[src/rtl/sram_req_ctrl.sv]
// Single-outstanding request sequencer for an external SRAM pin wrapper: read/write timing, registered pins, response pulse.
// Define SRAM_CTRL_POSTED_WR_EN to acknowledge writes in the setup cycle instead of after the hold cycle.
module sram_req_ctrl #(
    parameter int ADDR_W  = 20,
    parameter int DATA_W  = 32,
    parameter int RD_WAIT = 2,
    parameter int WR_WAIT = 1
) (
    input  logic                  clock,
    input  logic                  resetn,
    input  logic                  io_req_valid,
    output logic                  io_req_ready,
    input  logic [ADDR_W-1:0]     io_req_addr,
    input  logic                  io_req_we,
    input  logic [DATA_W-1:0]     io_req_wdata,
    input  logic [DATA_W/8-1:0]   io_req_wmask,
    output logic                  io_resp_valid,
    output logic [DATA_W-1:0]     io_resp_rdata,
    output logic [ADDR_W-1:0]     io_sram_addr,
    output logic [DATA_W-1:0]     io_sram_din,
    output logic                  io_sram_en,
    output logic                  io_sram_re,
    output logic                  io_sram_we,
    output logic [DATA_W/8-1:0]   io_sram_wmask,
    input  logic [DATA_W-1:0]     io_sram_dout
);

    localparam int MASK_W   = DATA_W / 8;
    localparam int MAX_WAIT = (RD_WAIT > WR_WAIT) ? RD_WAIT : WR_WAIT;
    localparam int CNT_W    = $clog2(MAX_WAIT + 1);

    localparam logic [2:0] ST_IDLE   = 3'd0;
    localparam logic [2:0] ST_RD     = 3'd1;
    localparam logic [2:0] ST_WSETUP = 3'd2;
    localparam logic [2:0] ST_WPULSE = 3'd3;
    localparam logic [2:0] ST_WHOLD  = 3'd4;

    logic [2:0]        state_reg, state_next;
    logic [CNT_W-1:0]  cnt_reg, cnt_next;
    logic [ADDR_W-1:0] addr_reg, addr_next;
    logic [DATA_W-1:0] din_reg, din_next;
    logic [MASK_W-1:0] wmask_reg, wmask_next;
    logic              en_reg, en_next;
    logic              re_reg, re_next;
    logic              we_reg, we_next;
    logic              resp_valid_reg, resp_valid_next;
    logic [DATA_W-1:0] rdata_reg, rdata_next;

    assign io_req_ready  = (state_reg == ST_IDLE);
    assign io_resp_valid = resp_valid_reg;
    assign io_resp_rdata = rdata_reg;
    assign io_sram_addr  = addr_reg;
    assign io_sram_din   = din_reg;
    assign io_sram_en    = en_reg;
    assign io_sram_re    = re_reg;
    assign io_sram_we    = we_reg;
    assign io_sram_wmask = wmask_reg;

    // Next-state values are the next pin values: every io_sram_* output comes straight from a flop.
    always_comb begin
        state_next      = state_reg;
        cnt_next        = cnt_reg;
        addr_next       = addr_reg;
        din_next        = din_reg;
        wmask_next      = wmask_reg;
        en_next         = en_reg;
        re_next         = re_reg;
        we_next         = we_reg;
        resp_valid_next = 1'b0;
        rdata_next      = '0;
        case (state_reg)
            ST_IDLE: begin
                en_next    = 1'b0;
                re_next    = 1'b0;
                we_next    = 1'b0;
                wmask_next = '0;
                if (io_req_valid) begin
                    addr_next = io_req_addr;
                    en_next   = 1'b1;
                    cnt_next  = '0;
                    if (io_req_we) begin
                        state_next = ST_WSETUP;
                        din_next   = io_req_wdata;
                        wmask_next = io_req_wmask;
`ifdef SRAM_CTRL_POSTED_WR_EN
                        resp_valid_next = 1'b1;
`else
                        resp_valid_next = 1'b0;
`endif
                    end else begin
                        state_next = ST_RD;
                        re_next    = 1'b1;
                    end
                end
            end
            ST_RD: begin
                if (cnt_reg == CNT_W'(RD_WAIT - 1)) begin
                    // Last address-hold cycle: dout is sampled on this edge.
                    state_next      = ST_IDLE;
                    en_next         = 1'b0;
                    re_next         = 1'b0;
                    resp_valid_next = 1'b1;
                    rdata_next      = io_sram_dout;
                end else begin
                    cnt_next = cnt_reg + CNT_W'(1);
                end
            end
            ST_WSETUP: begin
                state_next = ST_WPULSE;
                we_next    = 1'b1;
                cnt_next   = '0;
            end
            ST_WPULSE: begin
                if (cnt_reg == CNT_W'(WR_WAIT - 1)) begin
                    state_next = ST_WHOLD;
                    we_next    = 1'b0;
                end else begin
                    cnt_next = cnt_reg + CNT_W'(1);
                end
            end
            ST_WHOLD: begin
                state_next = ST_IDLE;
                en_next    = 1'b0;
                wmask_next = '0;
`ifdef SRAM_CTRL_POSTED_WR_EN
                resp_valid_next = 1'b0;
`else
                resp_valid_next = 1'b1;
`endif
            end
            default: begin
                state_next = ST_IDLE;
                en_next    = 1'b0;
                re_next    = 1'b0;
                we_next    = 1'b0;
                wmask_next = '0;
            end
        endcase
    end

    always_ff @(posedge clock) begin
        if (!resetn) begin
            state_reg      <= ST_IDLE;
            cnt_reg        <= '0;
            addr_reg       <= '0;
            din_reg        <= '0;
            wmask_reg      <= '0;
            en_reg         <= 1'b0;
            re_reg         <= 1'b0;
            we_reg         <= 1'b0;
            resp_valid_reg <= 1'b0;
            rdata_reg      <= '0;
        end else begin
            state_reg      <= state_next;
            cnt_reg        <= cnt_next;
            addr_reg       <= addr_next;
            din_reg        <= din_next;
            wmask_reg      <= wmask_next;
            en_reg         <= en_next;
            re_reg         <= re_next;
            we_reg         <= we_next;
            resp_valid_reg <= resp_valid_next;
            rdata_reg      <= rdata_next;
        end
    end

endmodule
[config.mk]
export PLATFORM = ihp-sg13g2
export DESIGN_NAME = sram_req_ctrl
export DESIGN_NICKNAME = d
export VERILOG_FILES = /design/src/rtl/sram_req_ctrl.sv
export SDC_FILE = /design/constraint.sdc
export NUM_CORES = 1
export LEC_CHECK = 0
export BUFFER_PORTS_ARGS = -buffer_cell sg13g2_buf_2
export CORE_ASPECT_RATIO = 1.5
export CORE_MARGIN = 17
export CORE_UTILIZATION = 50
export DETAILED_ROUTE_END_ITERATION = 12
export PLACE_DENSITY_LB_ADDON = 0.3
export SETUP_SLACK_MARGIN = 0.15
export SLEW_MARGIN = 15
export SYNTH_ARGS = -nofsm -noshare
export SYNTH_HDL_FRONTEND = slang
export SYNTH_SLANG_ARGS = --single-unit
[constraint.sdc]
create_clock -name clock -period 1.2 [get_ports clock]
set_input_delay 0.12 -clock clock [delete_from_list [all_inputs] [get_ports clock]]
set_output_delay 0.12 -clock clock [all_outputs]
set_load 0.05 [all_outputs]
-- After elaboration in Yosys (flattened, before gate mapping)
Index checks and enable logic that the tools add are counted.
- output and inout port bits: 93
- register bits: 97
- eq/ne operators: 10
- reduce and logical (&&, ||, !) cells: 15
- add/sub/neg operators: 1
- bitwise gates (word level): 3
- muxes and demuxes: 22
- operator list (operator ; number):
    $pmux W3 S4 ; 1
    $ne A2 B2 Y1 const B ; 5
    $mux W3 ; 3
    $pmux W1 S3 ; 3
    $reduce_and A3 Y1 ; 3
    $mux W2 ; 4
    $mux W4 ; 2
    $pmux W2 S4 ; 1
    $pmux W4 S2 ; 1
    $reduce_and A2 Y1 ; 4
    $eq A3 B2 Y1 const B ; 2
    $mux W1 ; 6
    $reduce_or A3 Y1 ; 2
    $reduce_and A4 Y1 ; 1
    $reduce_bool A4 Y1 ; 1
    $reduce_or A2 Y1 ; 2
    $eq A3 B1 Y1 const B ; 1
    $eq A3 B3 Y1 const B ; 1
    $logic_not A3 Y1 ; 1
    $not A1 Y1 ; 3
    $add A2 B1 Y2 const B ; 1
    $eq A2 B1 Y1 const B ; 1
    $logic_not A2 Y1 ; 1
    $pmux W1 S2 ; 1

-- Logic depth before layout (Yosys ltp)
Gate-level depths: netlist of run 1.
- depth after elaboration: 4
- depth in mapped cells: 7
- gate-level depth less buffers: 4

-- Worst setup path after synthesis of run 1
OpenSTA, ideal clock, no wires.
- kind: reg-to-reg
- from: register state_reg[0]
- to: register addr_reg[11], in the netlist io_sram_addr[11]
- setup time: 126 ps
- path buffers: 2
- period minus slack after synthesis: 1061 ps
- required time: 1074 ps
- slack: 139 ps
- data arrival time: 935 ps
- cell stages (with the launch flop): 7
- path through: dfrbpq_1 > or3_1 > buf_4 > inv_4 > buf_1 > nand3_1 > a21oi_1
- longest elaborated chain between the ends: 2
- ends and longest elaborated chain (item ; RTL line ; text):
    from (decl) ; 38 ; logic [2:0] state_reg, state_next;
    from (signal assigned) ; 154 ; state_reg <= state_next;
    $logic_not A3 Y1 ; n/a ;
    named net io_req_ready ; 12 ; output logic io_req_ready,
    $reduce_and A2 Y1 (no line) ; n/a ;
    to (signal assigned) ; 156 ; addr_reg <= addr_next;
    to (decl) ; 40 ; logic [ADDR_W-1:0] addr_reg, addr_next;
The timed path passes the listed nets, and every way through them passes these cells.
A chain may end at the register's enable or synchronous reset.

-- Worst setup path in the final report of run 1
- from: register state_reg[0]
- to: register din_reg[20], in the netlist io_sram_din[20]
- longest elaborated chain between the ends: 2
- ends and longest elaborated chain (item ; RTL line ; text):
    $logic_not A3 Y1 ; 71 ; case (state_reg)
    $reduce_and A3 Y1 (no line) ; n/a ;
    to (signal assigned) ; 157 ; din_reg <= din_next;
    to (decl) ; 41 ; logic [DATA_W-1:0] din_reg, din_next;
Every way passes these cells.

==> summary.md, run 1 <==
| Metric | Value |
|---|---|
| CTS H-tree depth | `4` |
| Finished Cell Area | `12100 um2` |
| Max Fclk | `952 MHz` |
| Comb pwr share | `13.0%` |
| Worst relative slew slack | `93.2%` |
| CP Max Fanout | `8` |
| Largest net degree at the start of global routing | `17` |
| Root Driver | `buf_8` |
| XOR/XNOR Fraction of Synth Area | `0.186%` |
| Clock Latency Late Sink | `0.29 ns` |
| Switching power share of the total | `19.1%` |
| DRC | `0` |
| Syn. warnings | `1` |
| Max-fanout violation count | `1` |
| Total of max-cap violations | `0` |
| Final Critical Period | `1.05 ns` |
| Dpl cell area | `10200 um2` |
| CTS Sinks | `97` |
| Mapped Area | `7810 um2` |
| Slew Limit Fails | `0` |
| Clock Skew | `0.00492 ns` |
| Die width | `136 um` |
| WL/cell | `25.5 um` |
| Largest family of logic cells by synthesized area | `simple AND/OR/NAND/NOR gates` |
| Post-detail-place hpwl | `13.8 mm` |
| Port-buffer cells | `184` |
| Violated checks | `max-fanout violations` |
| All-layer global routing usage | `10.5%` |
| Hold Violations, Final | `0` |
| Synth area leaders | `dfrbpq_1 61%, and2_1 11%, mux2_1 7.4%` |
| Final setup viols | `0` |
| Metal2 WL | `12.0 mm` |
| Vias per inst | `5.04` |
| Final period util | `87.5%` |
| Sequential area share after synthesis | `60.8%` |
| Total routed wirelength | `19.9 mm` |
| Gpl congestion | `0.571` |
| CTS tree | `built` |
| CP endpoint kind | `flip-flop` |
| Synthesized area per cell | `20.0 um2` |
| CTS max path bufs | `2` |
| Worst VDD drop | `15.8 mV` |
| Initial Utilization | `52.1%` |
| Routed Antenna Nets | `0` |
| Simple-Gate Fraction of Synth Area | `18.6%` |
| Cell taking the most area after synthesis | `dfrbpq_1` |
| Die Y | `187 um` |
| Min-delay worst type | `input port to flip-flop` |
| Layout area overhead | `55.5%` |
| Well Taps | `0` |
| Status | `finished with violations` |
| Int Power | `7110 uW` |
| Pleak | `0.295 uW` |
| WHS Path Cells | `3` |
| Congestion Overflow GR | `0` |
| Setup TNS | `0 ns` |
| Metal4 WL | `671 um` |
| Metal3 routed WL | `7.28 mm` |
| Sequential Power Share | `52.6%` |
| Clock slew at reported path FFs | `0.03 ns` |
| Count of cell types in the netlist | `31` |
| Clk pwr share | `34.4%` |
| Nets | `861` |
| Fraction of layout cells with a size suffix above 1 | `28.6%` |
| PwrDens | `724 nW/um2` |
| Synth top area share | `60.8%` |
| Core area | `15000 um2` |
| Rows | `39` |
| Synth Register Bits | `97` |
| Drt initial violations | `254` |
| Via count | `3941` |
| Die ar. | `25500 um2` |
| Syn Inst Count | `390` |
| Unrepaired setup endpoints after global routing | `true` |
| First-pass GRT wire length | `29.1 mm` |
| Number of cells on the worst reg-to-reg path | `6` |
| Vias in the first global route | `4039` |
| First-pass iteration count of the detailed router | `4` |
| NetSw | `1680 uW` |
| Data required, critical path | `1.37 ns` |
| Crit path DAT | `1.22 ns` |
| Antenna violations before repair | `0` |
| Crit path launch type | `flip-flop` |
| TritonCTS Buffers | `17` |
| Slew @ Worst Pin | `0.172 ns` |
| Crit path kind | `flip-flop to flip-flop` |
| Antenna cells | `0` |
| Multiplexer area fraction after synthesis | `7.43%` |
| Complex-gate fraction of the synthesized area | `7.34%` |
| Ports | `185` |
routing by layer:
layer / GRT usage [%] / up-vias / part of all wire, %
Metal1: - / 2053 / -
Metal3: 13.5 / 112 / 37
Metal2: 30.2 / 1776 / 60
Metal5: 0 / - / 0
Metal4: 0.199 / 0 / 3.4
stage by stage:
stage	util, %	hold WS, ns	power [uW]	setup slack [ns]	std cells
final	81.0	0.0197	8790	0.150	782
after global routing	81.0	0.0106	9040	0.114	782
after CTS	79.2	0.000542	8740	0.109	771
after detailed placement	67.8	0.272	5580	0.0307	686
after global placement	67.8	0.270	5560	0.102	686
after floorplan	-	0.207	5300	0.169	486
placed cells by master (no fill, tap or decap), types with 3 or more instances in the layout:
cell type / instances
buf_4: 4
mux2_1: 32
nand2b_1: 4
buf_1: 43
dlygate4sd3_1: 50
and2_1: 99
nor2b_1: 8
dfrbpq_1: 95
nand3_1: 27
a21oi_1: 30
buf_8: 9
buf_16: 18
nand4_1: 4
inv_1: 22
nor2_1: 3
o21ai_1: 29
tiehi: 97
buf_2: 189
repair_timing:
| item | 4_1_cts | 5_1_grt |
|---|---|---|
| setup buffers | 4 | 10 |
| endpoints found under the hold margin | 49 | 1 |
| hold buffers | 49 | 1 |
| resized for setup | 12 | 26 |
| gates cloned | 0 | 0 |
| pin swaps | 2 | 2 |
| setup endpoints to repair | 52 | 71 |
final timing paths:
check        slack (ns)               end       startpoint
max                0.15   io_sram_din[20]     state_reg[0]
min                0.02  io_sram_addr[19]  io_req_addr[19]
max reg2reg        0.15   io_sram_din[20]     state_reg[0]
min reg2reg        0.30        io_sram_en       io_sram_en
synth_stat cells (all sizes together):
cell,n
nand4,4
a21oi,30
nand2b,4
a22oi,1
and3,1
and2,99
nor4,2
or4,1
or3,1
buf,32
o21ai,29
nor3,1
tiehi,1
dfrbpq,97
xnor2,1
nand2,2
a221oi,1
nand3,27
nand3b,2
mux2,32
nor2b,8
nor2,3
a21o,1
inv,8
or2,2
cell type report:
class / instances / area [um2]
Sequential cell: 97 / 4760
Timing Repair Buffer: 296 / 3180
Fill cell: 550 / 2860
Multi-Input combinational cell: 252 / 2630
Clock buffer: 17 / 749
Tie cell: 97 / 704
Clock inverter: 15 / 81.6
Inverter: 8 / 49.0
power by group through the flow:
stage	logic (uW)	clock network, uW	registers (uW)
global placement	901	0	4660
finish	1140	3020	4630
floorplan	420	0	4880
CTS	1050	3060	4620
detailed placement	921	0	4660
global route	1220	3180	4640
critical path: stages, from the launching register on:
cell	delay, ns
dfrbpq_2	0.19
or3_1	0.19
inv_4	0.06
and3_1	0.15
buf_8	0.11
buf_8	0.09
mux2_1	0.16
logic make-up (layout without fill, tap and decap cells):
logic type / count (synthesis) / after routing
AND/OR/NAND/NOR: 157 / 157
multiplexers: 32 / 32
buffers and inverters: 40 / 336
XOR/XNOR: 1 / 1
flip-flops: 97 / 97
other: 1 / 97
AO/OA/AOI/OAI: 62 / 62
No activity file was read; power rests on OpenSTA's default activity.
==> inputs of run 2 (changes only) <==
CELL_PAD_IN_SITES_DETAIL_PLACEMENT = 0   (was unset)
CELL_PAD_IN_SITES_GLOBAL_PLACEMENT = 1   (was unset)
CORE_UTILIZATION = 39   (was 50)
==> run 2 against run 1 <==
The run still ends with max-fanout violations unresolved. Utilization shrank 19 points. Maximum frequency grew 1.5%. Clock-buffer cell count unchanged. Critical path type is now flip-flop to primary output. Cell count fell by 0.13%.
==> summary.md, run 2 (synthesis results as in run 1) <==
| Metric | Value |
|---|---|
| Largest net degree at the start of global routing | `17` |
| Congestion Overflow GR | `0` |
| Nets | `860` |
| Total of max-cap violations | `0` |
| Vias in the first global route | `3907` |
| Clock Skew | `0.00418 ns` |
| All-layer global routing usage | `8.08%` |
| Slew Limit Fails | `0` |
| Crit path DAT | `0.91 ns` |
| Worst VDD drop | `11.6 mV` |
| Status | `finished with violations` |
| CTS tree | `built` |
| CTS max path bufs | `2` |
| Reg2Reg Setup Slack | `0.18 ns` |
| Worst relative slew slack | `92.0%` |
| Antenna violations before repair | `0` |
| Port-buffer cells | `184` |
| Max-fanout violation count | `1` |
| Clock Latency Late Sink | `0.29 ns` |
| Slew @ Worst Pin | `0.201 ns` |
| Dpl cells | `686` |
| TritonCTS Buffers | `17` |
| Die Y | `207 um` |
| Routed Antenna Nets | `0` |
| Die width | `150 um` |
| Ports | `185` |
| DRC | `0` |
| Antenna cells | `0` |
| Fraction of layout cells with a size suffix above 1 | `29.4%` |
| Drt initial violations | `118` |
| Setup TNS | `0 ns` |
| Data required, critical path | `1.08 ns` |
| Min-delay worst type | `input port to flip-flop` |
| Most common cell after layout, fill and taps aside | `buf_2` |
| Pleak | `0.562 uW` |
| Via count | `3735` |
| First-pass iteration count of the detailed router | `4` |
| CTS H-tree depth | `4` |
| WL/cell | `23.7 um` |
| Gpl congestion | `0.568` |
| Filler cells | `989` |
| Crit path launch type | `flip-flop` |
| Total routed wirelength | `18.5 mm` |
| Commonest non-fill, non-tap cells in the layout | `191 x buf_2, 99 x and2_1, 97 x tiehi, 95 x dfrbpq_1, 50 x dlygate4sd3_1` |
| PwrDens | `723 nW/um2` |
| Post-detail-place hpwl | `13.7 mm` |
| CP Max Fanout | `4` |
| Core area | `19600 um2` |
| CTS Sinks | `97` |
| Well Taps | `0` |
| Die ar. | `31000 um2` |
| Final Critical Period | `1.03 ns` |
| Violated checks | `max-fanout violations` |
| First-pass GRT wire length | `27.8 mm` |
| Crit path kind | `flip-flop to primary output` |
| Clock slew at reported path FFs | `0.03 ns` |
| Hold Violations, Final | `0` |
| Worst hold slack | `0.0181 ns` |
| Final setup viols | `0` |
| CP endpoint kind | `primary output` |
| Layout area overhead | `56.3%` |
| Max Fclk | `966 MHz` |
| Initial Utilization | `39.9%` |
| Rows | `45` |
| Unrepaired setup endpoints after global routing | `true` |
| Root Driver | `buf_8` |
| Vias per inst | `4.78` |
| Final period util | `86.2%` |
| Fin cells | `781` |
[run 2: changes by cell type in the layout (fill, tap and decap cells not counted)]
cell      change
buf_2         +2
buf_16        +3
buf_1         -5
and3_2        +1
nand2b_1      -1
and3_1        -1
buf_8         -5
nand2b_2      +1
buf_4         +4
[run 2: repair_timing]
action / CTS / global route
pin swaps: 2 / 2
gates resized for setup: 17 / 26
endpoints found under the setup margin: 60 / 83
hold endpoints to repair: 50 / 0
hold buffers: 50 / 0
setup buffers: 5 / 8
[run 2: per-layer routing]
metal / part of all wire [%] / vias to the layer above / global-route usage, % / wire length, um
Metal5: 0 / - / 0 / 0
Metal4: 1.7 / 0 / 0.247 / 311
Metal3: 37 / 58 / 10.7 / 6890
Metal2: 61 / 1618 / 22.6 / 11300
Metal1: - / 2059 / - / -
[run 2: through the flow]
stage | worst slack [ns] | utilization [%] | area (um2) | total power (uW)
5_1_grt | 0.0987 | 62.3 | 12200 | 9110
6_report | 0.165 | 62.3 | 12200 | 8830
4_1_cts | 0.125 | 61.1 | 12000 | 8810
3_3_place_gp | 0.0622 | 52.0 | 10200 | 5580
3_5_place_dp | 0.0357 | 52.0 | 10200 | 5590
2_1_floorplan | 0.169 | - | 8510 | 5300
[run 2: final timing paths]
path,startpoint,endpoint,cells after the start
hold / removal,io_req_addr[9],io_sram_addr[9],3
hold reg to reg,io_sram_addr[6],io_sram_addr[6],2
setup reg to reg,state_reg[2],io_sram_din[18],6
setup / recovery,state_reg[2],io_req_ready,5
[run 2: critical path, stage by stage (launching register included)]
cell      delay [ns]
dfrbpq_2        0.18
or3_1           0.18
inv_4           0.05
buf_16          0.08
buf_16          0.06
buf_16          0.07
[run 2: cell type report]
type	count	area (um2)	area share [%]
timing repair buffer	295	3240	26.5
inverter	8	49.0	0.401
multi-input combinational	252	2630	21.5
tie	97	704	5.77
sequential	97	4760	39.0
clock buffer	17	749	6.14
clock inverter	15	81.6	0.669
[run 2: power breakdown]
group	internal (uW)	switching [uW]	total, uW
logic	561	630	1190
registers	4580	49.5	4630
clock network	2030	977	3010
